===== src/rtl/riscv_core_ctrl_pkg.sv =====
// Shared types and constants for the RV32 multi-cycle control sequencer.
// Holds the FSM state and trap-cause enums plus the decoder class encodings.
package riscv_core_ctrl_pkg;

    typedef enum logic [2:0] {
        ST_IDLE   = 3'd0,
        ST_FETCH  = 3'd1,
        ST_DECODE = 3'd2,
        ST_EXEC   = 3'd3,
        ST_WB     = 3'd4,
        ST_TRAP   = 3'd5
    } ctrl_state_e;

    typedef enum logic [1:0] {
        TRAP_NONE     = 2'd0,
        TRAP_ILLEGAL  = 2'd1,
        TRAP_FETCH_TO = 2'd2,
        TRAP_MISALIGN = 2'd3
    } trap_cause_e;

    typedef enum logic {
        RF_NONE  = 1'b0,
        RF_WRITE = 1'b1
    } rf_wen_e;

    typedef enum logic [1:0] {
        PC_PLUS4  = 2'd0,
        PC_JUMP   = 2'd1,
        PC_BRANCH = 2'd2,
        PC_JALR   = 2'd3
    } pc_sel_e;

    localparam logic [31:0] PC_STEP = 32'd4;

    // Instructions are 4-byte aligned; bit 0 is already cleared by the caller.
    function automatic logic target_misaligned(input logic [31:0] tgt);
        return tgt[1];
    endfunction

endpackage


===== src/rtl/riscv_fetch_timer.sv =====
// Fetch timeout down-counter: reloads while not waiting on memory, counts down
// each unacknowledged FETCH cycle and flags the terminal count.
module riscv_fetch_timer #(
    parameter int unsigned FETCH_TIMEOUT = 16
) (
    input  logic clk,
    input  logic rst,
    input  logic load,
    input  logic tick,
    output logic expired
);

    localparam logic [7:0] LOAD_VAL = 8'(FETCH_TIMEOUT - 1);

    logic [7:0] cnt_q;
    logic [7:0] cnt_d;

    always_comb begin
        cnt_d = cnt_q;
        if (load) begin
            cnt_d = LOAD_VAL;
        end else if (tick && (cnt_q != 8'd0)) begin
            cnt_d = cnt_q - 8'd1;
        end
    end

    always_ff @(posedge clk) begin
        if (rst) begin
            cnt_q <= LOAD_VAL;
        end else begin
            cnt_q <= cnt_d;
        end
    end

    assign expired = (cnt_q == 8'd0);

endmodule


===== src/rtl/riscv_core_ctrl.sv =====
// Multi-cycle sequencer for the single-issue RV32 core: owns PC, instruction
// register and instret, and drives the imem request/ack handshake.
//   state  | meaning
//   IDLE   | halted, waiting for run
//   FETCH  | imem_req high at pc, waiting for ack or timeout
//   DECODE | decoder looks at inst; illegal -> TRAP
//   EXEC   | one cycle of ALU settle time
//   WB     | writeback strobe, next-PC select, retire
//   TRAP   | sticky error halt, left only by rst
module riscv_core_ctrl
    import riscv_core_ctrl_pkg::*;
#(
    parameter logic [31:0] RESET_PC      = 32'h0000_0000,
    parameter int unsigned FETCH_TIMEOUT = 16
) (
    input  logic        clk,
    input  logic        rst,
    input  logic        run,
    output logic        imem_req,
    output logic [31:0] imem_addr,
    input  logic        imem_ack,
    input  logic [31:0] imem_rdata,
    output logic [31:0] inst,
    input  logic        dec_valid,
    input  rf_wen_e     dec_rf_wen,
    input  pc_sel_e     dec_pc_sel,
    input  logic [31:0] alu_result,
    output logic [31:0] pc,
    output logic        rf_we,
    output logic        retire,
    output logic [31:0] instret,
    output logic        trap,
    output logic [1:0]  trap_cause,
    output logic        busy
);

    ctrl_state_e state_q, state_d;
    trap_cause_e cause_q, cause_d;
    logic [31:0] pc_q, pc_d;
    logic [31:0] inst_q, inst_d;
    logic [31:0] instret_q, instret_d;
    logic [31:0] target;
    logic        tmr_load;
    logic        tmr_tick;
    logic        tmr_expired;

    riscv_fetch_timer #(
        .FETCH_TIMEOUT(FETCH_TIMEOUT)
    ) u_fetch_timer (
        .clk    (clk),
        .rst    (rst),
        .load   (tmr_load),
        .tick   (tmr_tick),
        .expired(tmr_expired)
    );

    always_comb begin
        state_d   = state_q;
        cause_d   = cause_q;
        pc_d      = pc_q;
        inst_d    = inst_q;
        instret_d = instret_q;
        imem_req  = 1'b0;
        rf_we     = 1'b0;
        retire    = 1'b0;
        tmr_load  = 1'b1;
        tmr_tick  = 1'b0;
        target    = (dec_pc_sel == PC_PLUS4) ? (pc_q + PC_STEP)
                                             : (alu_result & ~32'h0000_0001);

        case (state_q)
            ST_IDLE: begin
                if (run) state_d = ST_FETCH;
            end
            ST_FETCH: begin
                imem_req = 1'b1;
                tmr_load = 1'b0;
                // Ack is checked first so a late ack on the last cycle still completes.
                if (imem_ack) begin
                    inst_d   = imem_rdata;
                    tmr_load = 1'b1;
                    state_d  = ST_DECODE;
                end else if (tmr_expired) begin
                    cause_d = TRAP_FETCH_TO;
                    state_d = ST_TRAP;
                end else begin
                    tmr_tick = 1'b1;
                end
            end
            ST_DECODE: begin
                if (dec_valid) begin
                    state_d = ST_EXEC;
                end else begin
                    cause_d = TRAP_ILLEGAL;
                    state_d = ST_TRAP;
                end
            end
            ST_EXEC: begin
                state_d = ST_WB;
            end
            ST_WB: begin
                if (target_misaligned(target)) begin
                    cause_d = TRAP_MISALIGN;
                    state_d = ST_TRAP;
                end else begin
                    pc_d      = target;
                    rf_we     = (dec_rf_wen == RF_WRITE);
                    retire    = 1'b1;
                    instret_d = instret_q + 32'd1;
                    state_d   = run ? ST_FETCH : ST_IDLE;
                end
            end
            ST_TRAP: begin
                state_d = ST_TRAP;
            end
            default: begin
                state_d = ST_IDLE;
            end
        endcase
    end

    always_ff @(posedge clk) begin
        if (rst) begin
            state_q   <= ST_IDLE;
            cause_q   <= TRAP_NONE;
            pc_q      <= RESET_PC;
            inst_q    <= 32'd0;
            instret_q <= 32'd0;
        end else begin
            state_q   <= state_d;
            cause_q   <= cause_d;
            pc_q      <= pc_d;
            inst_q    <= inst_d;
            instret_q <= instret_d;
        end
    end

    assign imem_addr  = pc_q;
    assign pc         = pc_q;
    assign inst       = inst_q;
    assign instret    = instret_q;
    assign trap       = (state_q == ST_TRAP);
    assign trap_cause = cause_q;
    assign busy       = (state_q != ST_IDLE) && (state_q != ST_TRAP);

endmodule


===== config.mk =====
export PLATFORM = ihp-sg13g2
export DESIGN_NAME = riscv_core_ctrl
export DESIGN_NICKNAME = d
export VERILOG_FILES = /design/src/rtl/riscv_core_ctrl_pkg.sv /design/src/rtl/riscv_fetch_timer.sv /design/src/rtl/riscv_core_ctrl.sv
export SDC_FILE = /design/constraint.sdc
export NUM_CORES = 1
export LEC_CHECK = 0
export ABC_CLOCK_PERIOD_IN_PS = 4520
export BUFFER_PORTS_ARGS = -buffer_cell sg13g2_buf_2
export CAP_MARGIN = 10
export CORE_UTILIZATION = 57
export DETAILED_ROUTE_END_ITERATION = 12
export HOLD_SLACK_MARGIN = 0.15
export PLACE_DENSITY = 0.91
export SLEW_MARGIN = 0
export SYNTH_ARGS = -nofsm -noshare
export SYNTH_HDL_FRONTEND = slang
export SYNTH_SLANG_ARGS = --single-unit
export TNS_END_PERCENT = 10

===== constraint.sdc =====
create_clock -name clk -period 4.52 [get_ports clk]
set_clock_uncertainty 0.2 [all_clocks]
set_input_delay 0.904 -clock clk [delete_from_list [all_inputs] [get_ports clk]]
set_output_delay 0.904 -clock clk [all_outputs]
set_load 0.02 [all_outputs]

## After elaboration in Yosys (flattened, before gate mapping)

Cells that the tools add are included.

| cells by class | value |
|---|---|
| $add $sub $neg | 3 |
| equality and inequality tests | 12 |
| mux-type cells | 23 |
| bitwise gates (word level) | 1 |
| reductions and logical operators | 13 |

Operators with widths:

| cell | count |
|---|---|
| $add 32x1->32 const B | 1 |
| $add 32x3->32 const B | 1 |
| $mux 32 | 1 |
| $pmux 3 s6 | 1 |
| $mux 3 | 5 |
| $mux 1 | 11 |
| $ne 2x2->1 const B | 5 |
| $logic_not 8->1 | 1 |
| $mux 2 | 4 |
| $reduce_bool 8->1 | 1 |
| $sub 8x1->8 const B | 1 |
| $eq 3x2->1 const B | 2 |
| $eq 3x3->1 const B | 2 |
| $ne 3x3->1 const B | 2 |
| $pmux 2 s3 | 1 |
| $reduce_and 2->1 | 3 |
| $reduce_bool 3->1 | 2 |
| $reduce_and 5->1 | 1 |
| $eq 3x1->1 const B | 1 |
| $logic_not 3->1 | 1 |
| $logic_and 1x1->1 | 2 |
| $logic_not 2->1 | 1 |
| $reduce_or 2->1 | 1 |
| $not 1->1 | 1 |

| storage, ports and cells | value |
|---|---|
| flip-flop bits (word level) | 108 |
| input port bits | 72 |
| output and inout bits | 135 |
| logic and storage cells | 58 |

## Depth between registers and ports, before layout

Gate-level depths: netlist of run 1.

| logic depth | value |
|---|---|
| depth in word-level cells | 5 |
| mapped depth | 9 |
| depth with buffers taken out | 6 |

## Cells and area by module

A second synthesis of run 1 with hierarchy kept.

| unflattened totals | value |
|---|---|
| cell total of the unflattened synthesis | 727 |
| area, all modules | 11009.2 sq um |

By module, submodules not included:

| module | times used | cells an instance | area an instance (sq um) | seq. area each (sq um) |
|---|---|---|---|---|
| riscv_core_ctrl | 1 | 679 | 10243.5 | 4849.9 |
| riscv_fetch_timer | 1 | 48 | 765.7 | 391.9 |

## Worst setup path after synthesis of run 1

Ideal clock, no wire load.

| path | value |
|---|---|
| path type | input port to output port |
| from | input dec_pc_sel[0] |
| to | output rf_we |
| arrival | 1794 ps |
| data required time | 3416 ps |
| path slack | 1622 ps |
| cell stages on the path | 7 |
| path buffers | 3 |
| cell sequence | o21ai_1 -> nand3_1 -> buf_8 -> inv_4 -> buf_4 -> buf_2 -> and2_1 |

| between the ends | value |
|---|---|
| word-level cells in the longest chain between the ends | 4 |

Ends and longest elaborated chain:

| item | RTL line | RTL |
|---|---|---|
| start: declaration | riscv_core_ctrl.sv:26 | `input pc_sel_e dec_pc_sel,` |
| $logic_not 2->1 | riscv_core_ctrl.sv:68 | `target = (dec_pc_sel == PC_PLUS4) ? (pc_q + PC_STEP)` |
| $mux 32 | riscv_core_ctrl.sv:68 |  |
| $mux 1 | riscv_core_ctrl.sv:102 | `if (target_misaligned(target)) begin` |
| $mux 1 | riscv_core_ctrl.sv:71 | `case (state_q)` |
| end: declaration | riscv_core_ctrl.sv:29 | `output logic rf_we,` |

Every way passes these cells.

## Final worst setup path of run 1

| path | value |
|---|---|
| from | input dec_pc_sel[0] |
| to | output retire |

| between the ends | value |
|---|---|
| word-level cells in the longest chain between the ends | 4 |

Ends and longest elaborated chain:

| item | RTL line | RTL |
|---|---|---|
| $logic_not 2->1 | riscv_core_ctrl.sv:68 |  |
| $mux 32 | riscv_core_ctrl.sv:68 |  |
| $mux 1 | riscv_core_ctrl.sv:102 |  |
| $mux 1 | riscv_core_ctrl.sv:71 |  |
| end: declaration | riscv_core_ctrl.sv:30 | `output logic retire,` |

Every way passes these cells.

==> flow_summary.toml, run 1 <==
[sta]
worst_pin_slew_ns = 0.468
drv_fanout = 1
timing.slew.headroom_pct = 81.3
finalHoldViolCount = 0
min_period_ns = 3.24
finalSetupTns_ns = 0
slew_viol_final = 0
timing.final.crit_share_pct = 71.8
rsz0062_at_grt = "no"
finalSetupViolCount = 0
max_freq_ghz = 0.308

[synth]
synth_compound_area_share_pct = 12.5
synthSimpleGateAreaFrac_pct = 27.1
synth.area.top_cells = "dfrbpq_1 47%, nand2_1 6.9%, a21oi_1 5.4%, buf_1 4.4%, nor2_1 3.7%"
synth_area_leader_cell = "dfrbpq_1"
synth_top_area_share_pct = 47.5
ys_ff_latch = 107
synthMuxAreaShare_pct = 1.48
synth-seq-area-share_pct = 47.5
ys_types = 34
yosysWarnings = 1
synth_top_flop_cell = "dfrbpq_1"
syn_area_mm2 = 0.0110
netlist_instances = 728
syn_area_per_cell_um2 = 15.2
synthXorXnorAreaFrac_pct = 3.42
synth_comb_area_leader = "simple AND/OR/NAND/NOR gates"

[drt]
routed_via_density = 5.65
ant_nets = 0
route.metal3.wl_um = 10900
drc = 0
wl_um = 26000
post_drt_wl_per_cell_um = 24.3
dr.pass1.iters = 4
wl_metal4_um = 1100
drt-initial-drc-count = 369
drt-metal2-wl_um = 14100
num_vias = 6059

[power_and_ir_drop]
leakage_nw = 352
vdd_drop_max_uv = 2500
powerDensity_mw_per_mm2 = 156

[critical_path]
critPathRequiredTime_ns = 3.42
worst-path-max-fanout = 8
critical_path_class = "in -> out"
startpoint_type = "primary input"
cp-end-kind = "primary output"
worstPathArrival_ns = 2.14

[cts]
cts_sinks = 107
clk_latency_ns = 0.30
clock-root-buffer = "buf_8"
cts_resized = 0
clk_path_buf_depth = 2
cts_made_buffers = 17
clk_pin_slew_ns = 0.03
cts_tree = "done"
htreeDepth = 4

[grt]
grt_antenna_before_repair = 0
grt_overflow = 0
track_usage_pct = 11.4
grt_pass1_vias = 5943
grt_pass1_wl_um = 40600
grt_max_degree = 17

[status]
violations = "fanout limit"
status = "complete, but fails checks"

[layout]
layout_commonest_cell = "buf_2"
layout_common_cells = "201 x buf_2, 107 x dfrbpq_1, 107 x tiehi"
drive_gt1_share_pct = 21.2
design_area_mm2 = 0.0148
nets = 1141
antenna_cells = 0
fill_cells = 813
syn_to_final_growth_pct = 33.8

[place]
hpwl_um = 19600
gp_congestion = 0.578
port_buffers = 201
placed_cell_area_mm2 = 0.0133

[floorplanning]
core_area_mm2 = 0.0189
initial_utilization_pct = 58.5
die_area_mm2 = 0.0303
io_pins = 207
tap_cells = 0
die_w_um = 174
die_height_um = 174
rows = 36

[job]
cap_violations = 0

[min_path]
hold_path.class = "reg -> reg"
==> cells by family after synthesis <==
group,after synthesis
compound gates,140
xor+xnor,26
buf+inv,110
flops,107
mux,9
other cells,2
simple gates,334
==> layout make-up <==
cell class	count	area (µm²)	share of cell area [%]
clock buffers	17	749	5.07
flip-flops and latches	107	5240	35.5
inverters	26	147	0.995
repair buffers	297	2890	19.6
clock inverters	5	27.2	0.184
multi-input cells	509	4910	33.2
tie cells	111	806	5.45
==> path summary, 6_finish.rpt <==
check                   to  cells after the start           from  slack [ns]
max                 retire                      7  dec_pc_sel[0]        1.28
min          imem_addr[10]                      2  imem_addr[10]        0.14
max reg2reg    instret[28]                      7     state_q[0]        2.47
min reg2reg  imem_addr[10]                      2  imem_addr[10]        0.14
==> where the power goes <==
part / internal, mW / total [mW] / switching, mW
Sequential: 1.31 / 1.32 / 0.0122
Combinational: 0.0727 / 0.176 / 0.103
Clock: 0.533 / 0.808 / 0.275
Total: 1.91 / 2.30 / 0.390
==> repair_timing <==
item                                    CTS  global route
hold buffers                             41             0
endpoints found under the hold margin    41             0
setup buffers                             0             0
endpoints found under the setup margin    0             0
==> state kept, by name, summed over array words and instances (netlist names) <==
name / cells
trap_cause: 2
inst: 32
imem_addr: 30
instret: 32
u_fetch_timer.cnt_q: 8
state_q: 3
==> synthesized netlist by cell type, types with 5 or more instances <==
cell / number
nor2b_1: 7
xnor2_1: 16
buf_2: 7
nor4_2: 6
a22oi_1: 11
nand3_1: 39
inv_1: 25
xor2_1: 10
a21o_1: 12
mux2_1: 9
and2_1: 23
nor2_1: 57
nand4_1: 17
nand2_1: 105
o21ai_1: 43
a221oi_1: 8
buf_4: 6
nor4_1: 14
and3_1: 13
nand2b_1: 11
or2_1: 5
buf_1: 67
nor3_1: 21
dfrbpq_1: 107
nand3b_1: 6
a21oi_1: 66
==> worst max-delay path, cell delays in order <==
cell     delay [ns]
buf_2          0.06
o21ai_1        0.32
nand3_1        0.27
inv_4          0.07
buf_1          0.18
buf_1          0.20
buf_2          0.15
==> layer usage <==
layer	up-vias	part of all wire, %	track usage [%]
Metal5	-	0.012	0
Metal4	2	4.2	0
Metal3	212	42	16.4
Metal2	2722	54	31.0
Metal1	3123	-	-
==> stage by stage <==
step | hold WS (ns) | util [%] | setup WS [ns] | power, mW | cells
4_1_cts | 0.151 | 78.3 | 1.30 | 2.31 | 1072
5_1_grt | 0.174 | 78.3 | 1.16 | 2.37 | 1072
2_1_floorplan | 0.0537 | - | 1.62 | 1.42 | 837
3_3_place_gp | 0.0659 | 70.6 | 1.32 | 1.48 | 1009
3_5_place_dp | 0.0863 | 70.6 | 1.30 | 1.49 | 1009
6_report | 0.143 | 78.3 | 1.28 | 2.30 | 1072
Power figures use the tool's default switching activity.
==> run 2, diff against run 1 <==
ABC_CLOCK_PERIOD_IN_PS = 2600   (was 4520)
CORE_UTILIZATION = 48   (was 57)
PLACE_DENSITY = 0.82   (was 0.91)
clock period = 2.6 ns   (was 4.52 ns; I/O delays follow)
==> run 2 against run 1 <==
The run still ends with fanout limit unresolved. Register-to-register slack lost 1.8 ns. Via count shrank 3.2%. Global-route usage shrank 1.6 points. Power grew 74%. Worst hold slack gained 0.0052 ns.
==> flow_summary.toml, run 2 (same netlist as run 1, synthesis figures left out) <==
[critical_path]
worst-path-max-fanout = 7
critPathRequiredTime_ns = 1.88
cp_num_cells = 6
max_stage_delay_ns = 0.26
reg2reg_depth = 6
startpoint_type = "primary input"
timing.rr.end = "imem_addr[31]"
rr_startpoint = "imem_addr[9]"
cp-end-kind = "primary output"
critPathSlowestCell = "o21ai_1"
path_cells = "buf_2 -> o21ai_1 -> nand3_1 -> inv_4 -> buf_1 -> buf_2"
worstPathArrival_ns = 1.48
crit_path_start = "dec_pc_sel[0]"
critical_path_class = "in -> out"
r2r_slack_ns = 0.68
crit_family = "buffers and inverters"
cp_num_buf_inv = 4
critPathMostFrequentCell = "buf_2"
setup.worst_path.end = "retire"

[layout]
drive_gt1_share_pct = 21.3
fin_util_pct = 66.5
antenna_cells = 0
layout_commonest_cell = "buf_2"
nets = 1146
syn_to_final_growth_pct = 34.2
layout.cells.non_filler = 1077
layout_common_cells = "202 x buf_2, 107 x dfrbpq_1, 107 x tiehi"

[drt]
post_drt_wl_per_cell_um = 23.7
drc = 0
wl_metal4_um = 792
num_vias = 5868
ant_nets = 0
drt-initial-drc-count = 333
dr.pass1.iters = 5
route.metal3.wl_um = 11000
routed_via_density = 5.45
wl_um = 25500
drt-metal2-wl_um = 13700

[cts]
clk_path_buf_depth = 2
cts_setup_buffers = 0
clk_pin_slew_ns = 0.03
cts_made_buffers = 17
cts_sinks = 107
cts_tree = "done"
ctsHoldBuffers = 40
clock-root-buffer = "buf_8"
clk_latency_ns = 0.30
cts_resized = 0
htreeDepth = 4

[sta]
min_period_ns = 2.20
finalSetupTns_ns = 0
final_critical_path_setup_slack_ns = 0.395
max_freq_ghz = 0.454
finalHoldViolCount = 0
timing.slew.headroom_pct = 79.7
slew_viol_final = 0
rsz0062_at_grt = "no"
timing.final.crit_share_pct = 84.8
worst_pin_slew_ns = 0.509
finalSetupViolCount = 0
drv_fanout = 1

[grt]
grt_overflow = 0
grt_pass1_wl_um = 39500
grt_antenna_before_repair = 0
track_usage_pct = 9.75
grt_pass1_vias = 5916
grt_max_degree = 17

[floorplanning]
core_area_mm2 = 0.0223
tap_cells = 0
io_pins = 207
die_area_mm2 = 0.0349
initial_utilization_pct = 49.6
rows = 39
die_w_um = 187
die_height_um = 187

[status]
violations = "fanout limit"
status = "complete, but fails checks"

[power_and_ir_drop]
powerDensity_mw_per_mm2 = 270
power.total_mw = 4.00
vdd_drop_max_uv = 6790
leakage_nw = 555

[min_path]
hold_path.class = "reg -> reg"
whs_path_depth = 2

[place]
gp_congestion = 0.534
place_ws_ns = 0.302
hpwl_um = 19800
dp.cells = 1015
port_buffers = 201

[job]
cap_violations = 0
## run 2: cell count changes in the layout (fill, tap and decap cells not counted)
cell           before  now
buf_1              55   59
buf_2             201  202
buf_8               1    2
dlygate4sd3_1      41   40
## run 2: cell type report
cell class,count,area [µm²]
inverters,26,147
flip-flops and latches,107,5240
multi-input cells,509,4910
repair buffers,302,2940
tie cells,111,806
clock inverters,5,27.2
clock buffers,17,749
fillers,1128,7470
## run 2: worst min-delay path by stage
stage	startpoint	slack (ns)	end
after floorplan	u_fetch_timer.cnt_q[7]	0.05	u_fetch_timer.cnt_q[7]
after global placement	u_fetch_timer.cnt_q[7]	0.06	u_fetch_timer.cnt_q[7]
after detailed placement	u_fetch_timer.cnt_q[7]	0.07	u_fetch_timer.cnt_q[7]
after CTS	instret[11]	0.15	instret[11]
after global routing	imem_rdata[1]	0.16	inst[1]
final	imem_addr[6]	0.15	imem_addr[6]
## run 2: metal layers
layer | GRT usage (%) | part of all wire (%) | up-vias
Metal5 | 0 | 0 | -
Metal4 | 0.257 | 3.1 | 0
Metal3 | 14.9 | 43 | 148
Metal2 | 24.9 | 54 | 2582
Metal1 | - | - | 3138
## run 2: per-stage QoR
stage          hold WS, ns  instance area (µm²)
2_1_floorplan       0.0537                11800
3_3_place_gp        0.0645                13400
3_5_place_dp        0.0690                13400
4_1_cts              0.151                14800
5_1_grt              0.163                14800
6_report             0.148                14800
## run 2: worst register-to-register path: cells and delay by family, from the launching register on
| family | cells | stage delay [ns] |
|---|---|---|
| compound gates | 1 | 0.04 |
| mux | 1 | 0.18 |
| buf+inv | 1 | 0.22 |
| flops | 1 | 0.24 |
| simple gates | 3 | 0.92 |
## run 2: power breakdown
part / internal [mW] / switching [mW] / total [mW]
clock network: 0.927 / 0.470 / 1.40
registers: 2.27 / 0.0203 / 2.29
logic: 0.130 / 0.179 / 0.309
total: 3.33 / 0.669 / 4.00
==> run 3, diff against run 2 <==
ABC_AREA = 1   (was not set)
ABC_CLOCK_PERIOD_IN_PS = 1800   (was 2600)
CORE_UTILIZATION = 47   (was 48)
clock period = 1.8 ns   (was 2.6 ns; I/O delays follow)
==> run 3 against run 2 <==
The run ends with fanout limit, setup timing unresolved. Non-clock buffer count is 172 higher. First-iteration DRC count is 81% higher. Synthesized cell count decreased by 5.5%. Clock power rose by 46%. Global-route usage increased by 2.2 points. Final area is 9.6% higher. Flip-flop and latch count unchanged. Sequential share of layout area shrank 3.0 points. Synthesized area down 8.7%. Core utilization increased by 11 points. Die area down 5.5%. Highest routed layer is now Metal5.
==> flow_summary.toml, run 3 <==
[place]
port_buffers = 201
hpwl_um = 18600
gp_congestion = 0.562

[layout]
layout_commonest_cell = "buf_2"
fin_util_pct = 77.5
drive_gt1_share_pct = 25.1
syn_to_final_growth_pct = 61.0
nets = 1297
antenna_cells = 0
layout_common_cells = "221 x buf_2, 132 x buf_1, 111 x dlygate4sd3_1"

[synth]
ys_ff_latch = 107
synth_most_common_cell = "dfrbpq_1"
synth_top_flop_cell = "dfrbpq_1"
yosysWarnings = 1
netlist_instances = 688
synth_area_leader_cell = "dfrbpq_1"
synth-seq-area-share_pct = 52.0
synth.area.top_cells = "dfrbpq_1 52%, a21oi_1 7.4%, o21ai_1 6.5%, inv_1 5.1%, nor2_1 4.7%"
syn_area_mm2 = 0.0101
ys_types = 33
syn_area_per_cell_um2 = 14.7
ys_top_cells_by_count = "107 x dfrbpq_1, 95 x inv_1, 82 x a21oi_1"
synth_top_area_share_pct = 52.0

[sta]
slew_viol_final = 0
timing.final.crit_share_pct = 123
worst_pin_slew_ns = 0.237
finalHoldViolCount = 0
max_freq_ghz = 0.450
drv_fanout = 1
whs_ns = 0.150
finalSetupTns_ns = -6.87
timing.slew.headroom_pct = 90.6
min_period_ns = 2.22
final_critical_path_setup_slack_ns = -0.420
rsz0062_at_grt = "yes"
finalSetupViolCount = 28

[drt]
post_drt_wl_per_cell_um = 24.4
drt-metal2-wl_um = 16700
route.metal3.wl_um = 10900
routed_via_density = 5.35
ant_nets = 0
wl_um = 29900
drt-initial-drc-count = 604
drc = 0
dr.pass1.iters = 5
num_vias = 6568
wl_metal4_um = 2340

[status]
violations = "fanout limit, setup timing"
status = "complete, but fails checks"

[floorplanning]
tap_cells = 0
core_area_mm2 = 0.0210
initial_utilization_pct = 48.1
die_height_um = 182
die_w_um = 182
die_area_mm2 = 0.0329
io_pins = 207
rows = 38

[cts]
cts_made_buffers = 17
clk_path_buf_depth = 2
htreeDepth = 4
cts_tree = "done"
clock-root-buffer = "buf_8"
clk_pin_slew_ns = 0.03
cts_sinks = 107
clk_latency_ns = 0.29

[critical_path]
worst-path-max-fanout = 2
worstPathArrival_ns = 2.18
critical_path_class = "reg -> reg"
cp-end-kind = "flip-flop"
startpoint_type = "flip-flop"
critPathRequiredTime_ns = 1.76

[grt]
grt_antenna_before_repair = 0
grt_pass1_vias = 6261
track_usage_pct = 11.9
grt_max_degree = 17
grt_overflow = 0
grt_pass1_wl_um = 45100

[power_and_ir_drop]
vdd_drop_max_uv = 4960
leakage_nw = 439
powerDensity_mw_per_mm2 = 387

[min_path]
hold_path.class = "reg -> reg"

[job]
cap_violations = 0
==> run 3: cells by family (layout without fill, tap and decap cells) <==
family                 Yosys count  after routing  synth area share (%)
AO/OA/AOI/OAI                  165            165                  15.4
AND/OR/NAND/NOR                243            243                  20.8
XOR/XNOR                         9              9                  1.29
flip-flops                     107            107                  52.0
buffers and inverters          162            593                  10.4
other                            2            111                 0.144
==> run 3: power by group <==
group	switching [mW]	total (mW)	internal (mW)
Clock	0.705	2.04	1.34
Sequential	0.0509	3.42	3.37
Combinational	0.429	0.823	0.393
Total	1.19	6.29	5.10
==> run 3: repair_timing <==
item,4_1_cts,5_1_grt
endpoints found under the setup margin,29,55
hold endpoints to repair,76,0
setup buffers,18,11
hold buffers,111,0
pin swaps,6,10
gates resized for setup,29,42
==> run 3: critical path, stage by stage, from the launching register on <==
cell and delay [ns]:
dfrbpq_1 0.18, nand3_1 0.10, nand2b_1 0.12, nor2_2 0.06, nand4_1 0.16, nor3_2 0.14
nand2_2 0.09, buf_1 0.08, buf_1 0.07, buf_1 0.07, buf_1 0.07, buf_1 0.07
buf_1 0.07, buf_1 0.07, buf_1 0.06, buf_1 0.06, buf_2 0.07, buf_2 0.08
buf_1 0.07, buf_2 0.07, inv_2 0.03, nor2_1 0.04, nor3_2 0.07
==> run 3: per-layer routing <==
layer	vias to the layer above	share of wire [%]	global-route usage [%]
Metal5	-	0.043	0
Metal4	2	7.8	1.13
Metal3	295	36	15.1
Metal2	2994	56	34.0
Metal1	3277	-	-
==> run 3: per-stage QoR <==
| stage | total power [mW] | area, µm² | std cells | setup slack, ns |
|---|---|---|---|---|
| floorplan | 3.75 | 10900 | 797 | -0.489 |
| global placement | 3.99 | 13200 | 1066 | -0.437 |
| detailed placement | 4.01 | 13200 | 1066 | -0.512 |
| CTS | 6.22 | 16000 | 1217 | -0.360 |
| global route | 6.47 | 16200 | 1228 | -0.597 |
| finish | 6.29 | 16200 | 1228 | -0.420 |
==> run 3: final timing paths <==
check | cells after the start | from | slack, ns | end
setup / recovery | 22 | instret[1] | -0.42 | instret[10]
hold / removal | 2 | instret[24] | 0.15 | instret[24]
setup reg to reg | 22 | instret[1] | -0.42 | instret[10]
hold reg to reg | 2 | instret[24] | 0.15 | instret[24]
==> run 3: layout make-up <==
class                           instances  area, µm²
Fill cell                             836       4710
Multi-Input combinational cell        417       3930
Sequential cell                       107       5250
Timing Repair Buffer                  474       4940
Inverter                               97        544
Clock inverter                          5       27.2
Clock buffer                           17        749
Tie cell                              111        806
